<file path="config.mk">
export PLATFORM = ihp-sg13g2
export DESIGN_NAME = rob_commit
export DESIGN_NICKNAME = d
export VERILOG_FILES = /design/src/rtl/rob_commit.sv
export SDC_FILE = /design/constraint.sdc
export NUM_CORES = 1
export LEC_CHECK = 0
export ABC_AREA = 1
export BUFFER_PORTS_ARGS = -buffer_cell sg13g2_buf_2
export CAP_MARGIN = 10
export CORE_UTILIZATION = 30
export DETAILED_ROUTE_END_ITERATION = 10
export PLACE_DENSITY = 0.51
export SLEW_MARGIN = 40
export SYNTH_ARGS = -nofsm -noshare
export SYNTH_HDL_FRONTEND = slang
export SYNTH_SLANG_ARGS = --single-unit
</file>
<file path="constraint.sdc">
create_clock -name clk_i -period 1.7 [get_ports clk_i]
set_clock_uncertainty 0.05 [all_clocks]
set_input_delay 0.255 -clock clk_i [delete_from_list [all_inputs] [get_ports clk_i]]
set_output_delay 0.255 -clock clk_i [all_outputs]
set_load 0.02 [all_outputs]
</file>
<file path="src/rtl/rob_commit.sv">
// In-order reorder buffer: allocates at tail, records out-of-order completion,
// retires one busy+done head entry per cycle into the architectural-state interfaces.
module rob_commit #(
  parameter int ROB_DEPTH    = 16,
  parameter int NUM_PHYS_REG = 128,
  parameter int NUM_FLAGS    = 4
) (
  input  logic                              clk_i,
  input  logic                              reset_i,
  input  logic                              flush_i,
  input  logic                              alloc_v_i,
  output logic                              alloc_ready_o,
  input  logic                              alloc_has_dest_i,
  input  logic [$clog2(NUM_PHYS_REG)-1:0]   alloc_old_phys_i,
  output logic [$clog2(ROB_DEPTH)-1:0]      alloc_tag_o,
  input  logic                              cmp_v_i,
  input  logic [$clog2(ROB_DEPTH)-1:0]      cmp_tag_i,
  input  logic                              cmp_flag_v_i,
  input  logic [NUM_FLAGS*2-1:0]            cmp_flag_i,
  output logic                              rob_phys_valid_o,
  output logic [$clog2(NUM_PHYS_REG)-1:0]   rob_phys_reg_cl_o,
  output logic                              rob_flag_valid_o,
  output logic [NUM_FLAGS*2-1:0]            rob_flag_o,
  output logic                              commit_v_o,
  output logic [$clog2(ROB_DEPTH):0]        count_o
);

  localparam int IW = $clog2(ROB_DEPTH);
  localparam int PW = $clog2(NUM_PHYS_REG);
  localparam int FW = NUM_FLAGS * 2;
  localparam logic [IW:0] PTR_ONE = {{IW{1'b0}}, 1'b1};

  logic [IW:0]          r_head;
  logic [IW:0]          r_tail;
  logic [ROB_DEPTH-1:0] r_busy;
  logic [ROB_DEPTH-1:0] r_done;
  logic [ROB_DEPTH-1:0] r_has_dest;
  logic [ROB_DEPTH-1:0] r_flag_v;
  logic [PW-1:0]        r_old_phys [ROB_DEPTH];
  logic [FW-1:0]        r_flag     [ROB_DEPTH];

  logic          r_commit_v;
  logic          r_phys_valid;
  logic [PW-1:0] r_phys_reg;
  logic          r_flag_valid;
  logic [FW-1:0] r_flag_out;

  logic          w_full;
  logic          w_alloc;
  logic          w_cmp;
  logic          w_commit;
  logic [IW-1:0] w_head_idx;
  logic [IW-1:0] w_tail_idx;

  // Pointer decode and per-cycle event qualification; flush suppresses every event.
  always_comb begin
    w_head_idx = r_head[IW-1:0];
    w_tail_idx = r_tail[IW-1:0];
    w_full     = (w_head_idx == w_tail_idx) && (r_head[IW] != r_tail[IW]);
    if (flush_i) begin
      w_alloc  = 1'b0;
      w_cmp    = 1'b0;
      w_commit = 1'b0;
    end else begin
      w_alloc  = alloc_v_i & ~w_full;
      w_cmp    = cmp_v_i & r_busy[cmp_tag_i];
      w_commit = r_busy[w_head_idx] & r_done[w_head_idx];
    end
  end

  assign alloc_ready_o     = ~w_full;
  assign alloc_tag_o       = w_tail_idx;
  assign count_o           = r_tail - r_head;
  assign commit_v_o        = r_commit_v;
  assign rob_phys_valid_o  = r_phys_valid;
  assign rob_phys_reg_cl_o = r_phys_reg;
  assign rob_flag_valid_o  = r_flag_valid;
  assign rob_flag_o        = r_flag_out;

  // Head/tail pointers with wrap bit.
  always_ff @(posedge clk_i or negedge reset_i) begin
    if (!reset_i) begin
      r_head <= '0;
      r_tail <= '0;
    end else if (flush_i) begin
      r_head <= '0;
      r_tail <= '0;
    end else begin
      if (w_alloc) begin
        r_tail <= r_tail + PTR_ONE;
      end
      if (w_commit) begin
        r_head <= r_head + PTR_ONE;
      end
    end
  end

  // Entry storage. A completion can only hit a busy entry, so it never collides
  // with the allocation slot (tail is busy only when full, which blocks allocation).
  always_ff @(posedge clk_i or negedge reset_i) begin
    if (!reset_i) begin
      r_busy     <= '0;
      r_done     <= '0;
      r_has_dest <= '0;
      r_flag_v   <= '0;
      for (int i = 0; i < ROB_DEPTH; i++) begin
        r_old_phys[i] <= '0;
        r_flag[i]     <= '0;
      end
    end else if (flush_i) begin
      r_busy <= '0;
    end else begin
      if (w_cmp) begin
        r_done[cmp_tag_i]   <= 1'b1;
        r_flag_v[cmp_tag_i] <= cmp_flag_v_i;
        r_flag[cmp_tag_i]   <= cmp_flag_i;
      end
      if (w_commit) begin
        r_busy[w_head_idx] <= 1'b0;
      end
      if (w_alloc) begin
        r_busy[w_tail_idx]     <= 1'b1;
        r_done[w_tail_idx]     <= 1'b0;
        r_has_dest[w_tail_idx] <= alloc_has_dest_i;
        r_old_phys[w_tail_idx] <= alloc_old_phys_i;
      end
    end
  end

  // Registered retirement outputs; data fields hold between commits.
  always_ff @(posedge clk_i or negedge reset_i) begin
    if (!reset_i) begin
      r_commit_v   <= 1'b0;
      r_phys_valid <= 1'b0;
      r_phys_reg   <= '0;
      r_flag_valid <= 1'b0;
      r_flag_out   <= '0;
    end else if (w_commit) begin
      r_commit_v   <= 1'b1;
      r_phys_valid <= r_has_dest[w_head_idx];
      r_phys_reg   <= r_old_phys[w_head_idx];
      r_flag_valid <= r_flag_v[w_head_idx];
      r_flag_out   <= r_flag[w_head_idx];
    end else begin
      r_commit_v   <= 1'b0;
      r_phys_valid <= 1'b0;
      r_flag_valid <= 1'b0;
    end
  end

endmodule

</file>
==> flow_summary.toml, run 1 <==
[logic_synthesis]
ys_seq_area_share_pct = 54.7
yosysMostFrequentCell = "nand2_1"
ys_warn_count = 1
syn_area_sq_um = 29800
ys_seq_elements = 332
ys.flop_type = "dfrbpq_1"
synth_top_area_share_pct = 54.7
syn_nets = 1930
syn_area_per_cell_sq_um = 15.6
yosys.area.top_type = "dfrbpq_1"
synth_common_cells = "nand2_1 (608), dfrbpq_1 (332), nand4_1 (165), a22oi_1 (136), o21ai_1 (116)"
synthCells = 1904
netlist-cell-type-count = 24
synth_area_leaders = "dfrbpq_1 (55%), nand2_1 (15%), nand4_1 (6.0%)"

[sta]
drv_fanout = 0
fmax_ghz = 0.617
tightest_slew_ns = 0.304
period_minus_slack_ns = 1.62
setup_viol = 0
maxSlewViolCount = 0
period_share_pct = 95.3
rsz0062_at_grt = "yes"
slew_headroom_pct = 87.9
final_hold_viol_count = 0

[place]
routabilityCongestion = 0.475
port_buffers = 53
hpwlAfterDp_um = 57500
place_inst = 2148

[cts]
cts_tree = "done"
clk_latency_ns = 0.28
cts_buffers = 51
cts_max_path_buffers = 3
ctsHoldBuffers = 0
cts.sink_count = 332
clk_pin_slew_worst_paths_ns = 0.03
htree_levels = 3
cts_root_buf = "buf_16"

[critical_path]
reg2reg_depth = 11
slowest_stage = "dfrbpq_2"
worstReg2RegStart = "r_head[1]"
arrival_ns = 1.73
crit_path_start_kind = "register"
cp_cell_sequence = "buf_1 -> buf_1 -> nor2_1 -> buf_8 -> buf_1 -> buf_2 -> a22oi_1 -> a21oi_1 -> or2_1 -> nor3_1 -> o21ai_1"
cpMostUsedCell = "buf_1"
r2r-end = "rob_flag_o[5]"
crit_type = "register to register"
crit_required_ns = 1.81
critPathMaxFanout = 7
max_stage_delay_ns = 0.20
worst_setup_path_end_kind = "register"
rrSetupSlack_ns = 0.08

[detailed_routing]
routedWlPerCell_um = 33.4
drc = 0
via_per_inst = 6.62
ant_nets = 0
routed_wl_um = 74500
dr.pass1.iters = 5
vias = 14700
initialDrtViolationCount = 731

[global_route]
grt_max_degree = 9
gr-total-overflow = 0
first_global_vias = 15200
antenna_found_initial = 0
track_usage_pct = 7.83
grt_pass1_wl_um = 112000

[min_path]
min_from = "alloc_old_phys_i[1]"
hold_path_depth = 3
hold_class = "input pin to register"
holdPathEnd = "r_old_phys[64]"

[outcome]
outcome = "finished clean"

[floorplanning]
rows = 82
taps = 0
dieArea_sq_um = 122000
coreArea_sq_um = 97500
initial_utilization_pct = 30.5
ios = 54
die_w_um = 350
die_h_um = 350

[cells_and_area]
layout-drive-gt1-share_pct = 12.9
area_growth_pct = 17.6
diodes = 0
final_cells = 2227
fin_nets = 2248

[power_and_ir_drop]
p_per_area_nw_per_um2 = 555
vdd_drop_max_mv = 28.0
power.total_mw = 19.4
p_leak_nw = 4080

[run]
max_cap_violations = 0
-- cells in the final DEF (no fill, tap or decap), drive strengths merged --
cell	instances
nand2b	1
inv	66
a22oi	136
buf	511
xnor2	3
nand3	44
nor2	80
nand2	614
or2	15
o21ai	116
a21oi	97
xor2	5
nor4	2
nor3	18
nand4	165
dfrbpq	332
nor2b	22
-- per-layer routing --
metal / global-route usage [%] / vias to the layer above / routed length [um]
Metal5: 0 / - / 50
Metal4: 0.0447 / 2 / 1910
Metal3: 14.2 / 277 / 36900
Metal2: 17.3 / 7056 / 35600
Metal1: - / 7398 / -
-- logic make-up after synthesis --
logic type      Yosys count  share of synthesized area (%)
compound gates          349                           11.5
xor+xnor                  8                          0.390
flops                   332                           54.7
simple gates            961                           26.2
buf+inv                 254                           7.26
-- cell type report --
type                       instances  area (sq um)
inverter                          65           363
clock buffer                      57          2590
multi-input combinational       1318         11400
clock inverter                     1          10.9
sequential                       332         16300
fill                            6273         62500
timing repair buffer             454          4360
-- what timing repair did --
item | in CTS | in global routing
setup buffers | 3 | 18
endpoints found under the hold margin | 0 | 0
pin swaps | 0 | 11
endpoints found under the setup margin | 23 | 166
gates cloned | 0 | 0
resized for setup | 7 | 43
-- through the flow --
step | util, % | worst slack, ns | TNS, ns | hold WS, ns | area [sq um]
3_5_place_dp | 32.9 | -0.0267 | -0.149 | 0.231 | 32000
2_1_floorplan | - | 0.200 | 0 | 0.218 | 29800
4_1_cts | 35.6 | 0.00355 | 0 | 0.0755 | 34700
3_3_place_gp | 32.9 | -0.00222 | -0.00222 | 0.227 | 32000
5_1_grt | 35.9 | -0.0401 | -0.176 | 0.0831 | 35000
6_report | 35.9 | 0.0800 | 0 | 0.126 | 35000
-- worst max-delay path by stage --
stage                     startpoint                   end  slack [ns]
after floorplan            r_head[0]        r_has_dest[11]        0.20
after global placement     r_head[1]       r_old_phys[101]      -0.002
after detailed placement   r_head[0]         rob_flag_o[5]       -0.03
after CTS                  r_head[0]  rob_phys_reg_cl_o[2]       0.004
after global routing       r_head[1]            r_busy[10]       -0.04
final                      r_head[1]         rob_flag_o[5]        0.08
-- flip-flops by register name, indices dropped and copies added, names as in the netlist --
signal and flops:
r_flag 128, r_old_phys 112, r_busy 16, r_done 16
r_flag_v 16, r_has_dest 16, rob_flag_o 8, rob_phys_reg_cl_o 7
r_head 5, r_tail 5, commit_v_o 1, rob_flag_valid_o 1
rob_phys_valid_o 1
-- report_power, final --
group          switching [mW]  internal [mW]
registers               0.128           11.0
logic                   0.581          0.308
clock network            2.50           4.88
total                    3.21           16.2
-- critical path, delay by kind of cell (launching register included) --
kind            cells  cell delay, ns
compound gates      3            0.32
simple gates        3            0.32
buf+inv             5            0.60
flops               1            0.20
No activity file was read; power rests on OpenSTA's default activity.
==> inputs of run 2 (changes only) <==
--- a/config.mk
+++ b/config.mk
@@ -8,9 +8,11 @@
 export ABC_AREA = 1
 export BUFFER_PORTS_ARGS = -buffer_cell sg13g2_buf_2
 export CAP_MARGIN = 10
-export CORE_UTILIZATION = 30
+export CORE_MARGIN = 20
+export CORE_UTILIZATION = 60
 export DETAILED_ROUTE_END_ITERATION = 10
-export PLACE_DENSITY = 0.51
+export PLACE_DENSITY = 0.87
+export REMOVE_ABC_BUFFERS = 1
 export SLEW_MARGIN = 40
 export SYNTH_ARGS = -nofsm -noshare
 export SYNTH_HDL_FRONTEND = slang
==> run 2 against run 1 <==
The run now ends with setup timing unresolved. Routed wire length up 0.61%. Die area down 44%. Critical path depth up 3. Register-to-register slack worse by 0.10 ns. First-iteration DRC count rose to 2.5 times the previous value. Critical endpoint is now r_busy[2]. Largest power group unchanged. Worst setup slack worse by 0.10 ns. Sequential power about the same. Clock power down 7.3%. Utilization up 35 points. Combinational power up 2%. Hold slack worse by 0.032 ns. Via count up 13%.
==> flow_summary.toml, run 2 (synthesized netlist as in run 1, its figures left out) <==
[global_route]
track_usage_pct = 13.5
grt_max_degree = 9
gr-total-overflow = 0
first_global_vias = 15300
antenna_found_initial = 0
grt_pass1_wl_um = 111000

[sta]
drv_fanout = 0
period_share_pct = 101
period_minus_slack_ns = 1.72
layout_setup_ws_ns = -0.0234
maxSlewViolCount = 0
fmax_ghz = 0.580
setup_viol = 3
rsz0062_at_grt = "yes"
tightest_slew_ns = 0.401
slew_headroom_pct = 84.0
final_hold_viol_count = 0

[min_path]
holdPathEnd = "r_old_phys[13]"
hold_class = "input pin to register"
min_from = "alloc_old_phys_i[6]"
hold_path_depth = 3

[cts]
clk_pin_slew_worst_paths_ns = 0.03
cts_buffers = 51
cts.sink_count = 332
cts_root_buf = "buf_8"
clk_latency_ns = 0.32
cts_tree = "done"
htree_levels = 3
cts_max_path_buffers = 3

[detailed_routing]
route.metal3.wl_um = 29700
ant_nets = 0
vias = 16700
via_per_inst = 7.53
drt-metal2-wl_um = 34600
routed.top_layer = "Metal5"
dr.pass1.iters = 5
routed_wl_um = 74900
drc = 0
routedWlPerCell_um = 33.8
wl_metal4_um = 10300
initialDrtViolationCount = 1863

[floorplanning]
rows = 58
die_w_um = 263
taps = 0
coreArea_sq_um = 48700
dieArea_sq_um = 69000
ios = 54
initial_utilization_pct = 61.1
die_h_um = 263

[cells_and_area]
reg.largest.list = "r_flag (128), r_old_phys (112)"
final_cell_mix = "nand2_1 (608), dfrbpq_1 (326), buf_1 (266)"
final_cells = 2219
diodes = 0
fin_nets = 2240
largest_reg_flops = 128
utilization_pct = 70.7
layout-drive-gt1-share_pct = 12.0
area_growth_pct = 15.8
top_register = "r_flag"
final_common_cell = "nand2_1"

[critical_path]
reg2reg_depth = 14
rrSetupSlack_ns = -0.02
critPathMaxFanout = 8
crit_required_ns = 1.84
crit_type = "register to register"
cpMostUsedCell = "nand2_1"
worst_setup_path_end_kind = "register"
r2r-end = "r_busy[2]"
worstReg2RegStart = "r_head[0]"
arrival_ns = 1.87
path_buf_inv = 4
path_delay_family = "simple AND/OR/NAND/NOR gates"
cp_cell_sequence = "nand2_1 -> buf_8 -> nor2_1 -> a21oi_1 -> nand2_1 -> nand2_1 -> inv_1 -> nor2_1 -> nand2b_2 -> buf_4 -> buf_2 -> nand3_1 -> nand2_1 -> nand2_1"
slowest_stage = "dfrbpq_2"
crit_path_start_kind = "register"
max_stage_delay_ns = 0.23

[power_and_ir_drop]
p_leak_nw = 1160
p_per_area_nw_per_um2 = 548
vdd_drop_max_mv = 10.2

[place]
dpl_worst_slack_ns = -0.0614
hpwlAfterDp_um = 51200
place_inst = 2137
routabilityCongestion = 0.502
port_buffers = 53

[run]
max_cap_violations = 0

[outcome]
violations = "setup timing"
outcome = "finished with violations"
==> run 2: tightest hold or removal path, cell delays in order <==
cell,delay [ns]
buf_2,0.08
nand2_1,0.04
nand2_1,0.04
==> run 2: routing by layer <==
metal,vias up,global-route usage [%]
Metal1,7355,-
Metal2,7847,34.9
Metal3,1449,19.2
Metal4,51,1.69
Metal5,-,0
==> run 2: per-stage QoR <==
| step | hold WS (ns) | power (mW) | instance area [sq um] | setup TNS (ns) |
|---|---|---|---|---|
| global placement | 0.227 | 12.0 | 31700 | 0 |
| CTS | 0.0774 | 18.8 | 34200 | -0.0131 |
| floorplan | 0.218 | 11.6 | 28000 | -470.00 |
| global route | 0.0752 | 19.2 | 34500 | -1.60 |
| finish | 0.0937 | 18.9 | 34500 | -0.0375 |
| detailed placement | 0.232 | 12.1 | 31700 | -1.60 |
==> run 2: what timing repair did <==
item | CTS | global route
setup buffers | 4 | 20
pin swaps | 1 | 3
endpoints found under the setup margin | 38 | 145
hold buffers | 0 | 0
resized for setup | 5 | 36
==> run 2: cell type report <==
cell class,count,area [sq um]
clock inverter,1,10.9
timing repair buffer,446,4060
inverter,65,359
fill,1969,14300
sequential,332,16300
multi-input combinational,1318,11400
clock buffer,57,2390
==> run 2: how the worst max path moves through the flow <==
stage | start | to | slack, ns | cells after the start
6_report | r_head[0] | r_busy[2] | -0.02 | 14
3_3_place_gp | r_head[1] | rob_flag_o[7] | 0.01 | 10
2_1_floorplan | cmp_tag_i[2] | r_flag[0] | -2.79 | 7
5_1_grt | r_head[1] | r_busy[2] | -0.14 | 14
4_1_cts | r_head[1] | r_busy[14] | -0.006 | 14
3_5_place_dp | cmp_tag_i[0] | r_flag[48] | -0.06 | 14
==> run 2: report_power, final <==
part           internal [mW]  switching [mW]
logic                  0.297           0.609
clock network           4.47            2.36
registers               11.0           0.131
total                   15.8            3.10
==> inputs of run 3 (changes only) <==
--- a/config.mk
+++ b/config.mk
@@ -10,9 +10,9 @@
 export CAP_MARGIN = 10
 export CORE_MARGIN = 20
 export CORE_UTILIZATION = 60
+export CTS_CLUSTER_DIAMETER = 80
 export DETAILED_ROUTE_END_ITERATION = 10
 export PLACE_DENSITY = 0.87
-export REMOVE_ABC_BUFFERS = 1
 export SLEW_MARGIN = 40
 export SYNTH_ARGS = -nofsm -noshare
 export SYNTH_HDL_FRONTEND = slang
==> run 3 against run 2 <==
The flow still finishes with violations (setup timing). Clock-buffer cell count grew 1. Combinational power rose by 1%. Cell area rose by 0.48%. Critical path depth up 1. Largest cell class unchanged. Maximum frequency fell by 0.43%. Worst setup slack got worse by 0.0075 ns. Largest power group unchanged. Sequential cell count unchanged. Die area is the same. Critical endpoint is now r_busy[4]. Via count increased by 0.21%. Routed wire length is 0.11% lower. Highest routed layer unchanged.
==> flow_summary.toml, run 3 (synthesized netlist as in run 1, its figures left out) <==
[sta]
tightest_slew_ns = 0.457
period_share_pct = 102
layout_setup_ws_ns = -0.0309
final_hold_viol_count = 0
maxSlewViolCount = 0
fmax_ghz = 0.578
slew_headroom_pct = 81.8
rsz0062_at_grt = "yes"
hold_ws_ns = 0.0786
period_minus_slack_ns = 1.73
setup_viol = 3
drv_fanout = 0

[outcome]
violations = "setup timing"
outcome = "finished with violations"

[critical_path]
crit_required_ns = 1.84
reg2reg_depth = 15
worstReg2RegStart = "r_head[1]"
rrSetupSlack_ns = -0.03
arrival_ns = 1.87
r2r-end = "r_busy[4]"
critPathMaxFanout = 7
crit_type = "register to register"
worst_setup_path_end_kind = "register"
crit_path_start_kind = "register"

[place]
place_inst = 2137
port_buffers = 53
hpwlAfterDp_um = 50900
place_area_sq_um = 31700
routabilityCongestion = 0.493

[power_and_ir_drop]
p_leak_nw = 1160
p_per_area_nw_per_um2 = 546
p_seq_share_pct = 58.9
swShare_pct = 16.4
p_clk_share_pct = 36.2
vdd_drop_max_mv = 36.5
pwr-share-comb_pct = 4.8
p_int_mw = 15.8
power.switching_mw = 3.10

[global_route]
first_global_vias = 15500
grt_max_degree = 9
grt_pass1_wl_um = 111000
antenna_found_initial = 0
gr-total-overflow = 0
track_usage_pct = 13.3

[cells_and_area]
largest_reg_flops = 128
top_register = "r_flag"
area_growth_pct = 16.3
layout-drive-gt1-share_pct = 11.2
reg.largest.list = "r_flag (128), r_old_phys (112)"
fin_area_sq_um = 34600
diodes = 0
fillers = 1969
final_common_cell = "nand2_1"
fin_nets = 2252
final_cell_mix = "nand2_1 (600), dfrbpq_1 (327), buf_1 (307)"
final_cells = 2232

[floorplanning]
die_w_um = 263
die_h_um = 263
initial_utilization_pct = 61.1
coreArea_sq_um = 48700
ios = 54
rows = 58
dieArea_sq_um = 69000
taps = 0

[detailed_routing]
dr.pass1.iters = 5
via_per_inst = 7.50
ant_nets = 0
routed_wl_um = 74900
drc = 0
routedWlPerCell_um = 33.5
initialDrtViolationCount = 1809
vias = 16700

[min_path]
holdPathEnd = "r_flag_v[0]"
hold_class = "input pin to register"
min_from = "cmp_flag_v_i"
hold_path_depth = 3

[cts]
cts_buffers = 51
htree_levels = 3
cts_max_path_buffers = 3
clk_pin_slew_worst_paths_ns = 0.03
clk_latency_ns = 0.32
ctsHoldBuffers = 0
cts_tree = "done"
cts_root_buf = "buf_8"
cts.sink_count = 332

[run]
max_cap_violations = 0
## run 3: cell count changes in the layout (fill, tap and decap cells not counted), sizes merged
cell / change
buf: +13
## run 3: repair_timing
action                     in CTS  in global routing
resized for setup              12                 45
setup endpoints to repair      32                159
setup buffers                   8                 29
pin swaps                       1                 10
## run 3: critical path: stages, from the launching register on
cell      delay (ns)
dfrbpq_2        0.20
inv_2           0.04
buf_2           0.10
nand2_2         0.12
buf_1           0.11
nor2_1          0.08
nor2_1          0.05
nand2_1         0.05
nand2_1         0.08
nand2_2         0.06
nand2b_2        0.11
buf_4           0.11
buf_2           0.12
nand3_1         0.13
nand2_1         0.09
nand2_1         0.09
## run 3: cell type report
cell class	instances	area [sq um]	area share (%)
repair buffers	458	4160	12.0
inverters	65	363	1.05
multi-input cells	1318	11400	33.0
clock buffers	58	2410	6.97
flip-flops and latches	332	16300	47.0
clock inverters	1	5.44	0.0157
## run 3: routing by layer
| metal | vias to the layer above | track usage (%) | wire length (um) |
|---|---|---|---|
| Metal5 | - | 0 | 326 |
| Metal4 | 48 | 1.08 | 9500 |
| Metal3 | 1439 | 20.5 | 31700 |
| Metal2 | 7844 | 33.3 | 33300 |
| Metal1 | 7406 | - | - |
## run 3: power by group through the flow
| stage | combinational, mW | clock, mW | sequential, mW |
|---|---|---|---|
| after floorplan | 0.424 | 0 | 11.2 |
| after global placement | 0.794 | 0 | 11.2 |
| after detailed placement | 0.829 | 0 | 11.2 |
| after CTS | 0.869 | 6.79 | 11.1 |
| after global routing | 0.990 | 7.08 | 11.2 |
| final | 0.916 | 6.85 | 11.2 |
## run 3: worst max path at each step
stage	from	to	slack (ns)	cells after the start
after floorplan	r_head[0]	r_has_dest[11]	0.20	11
after global placement	r_head[0]	rob_phys_reg_cl_o[1]	-0.008	10
after detailed placement	r_head[0]	rob_phys_reg_cl_o[5]	-0.11	10
after CTS	r_head[0]	rob_phys_reg_cl_o[5]	-0.006	9
after global routing	r_head[1]	r_busy[4]	-0.13	15
final	r_head[1]	r_busy[4]	-0.03	15
## run 3: stage by stage
stage	setup TNS [ns]	utilization [%]	setup slack (ns)	total power [mW]
after global routing	-1.73	71.1	-0.132	19.2
final	-0.0427	71.1	-0.0309	18.9
after global placement	-0.0249	65.0	-0.00821	12.0
after floorplan	0	-	0.200	11.6
after detailed placement	-2.44	65.0	-0.109	12.0
after CTS	-0.00560	70.2	-0.00560	18.8
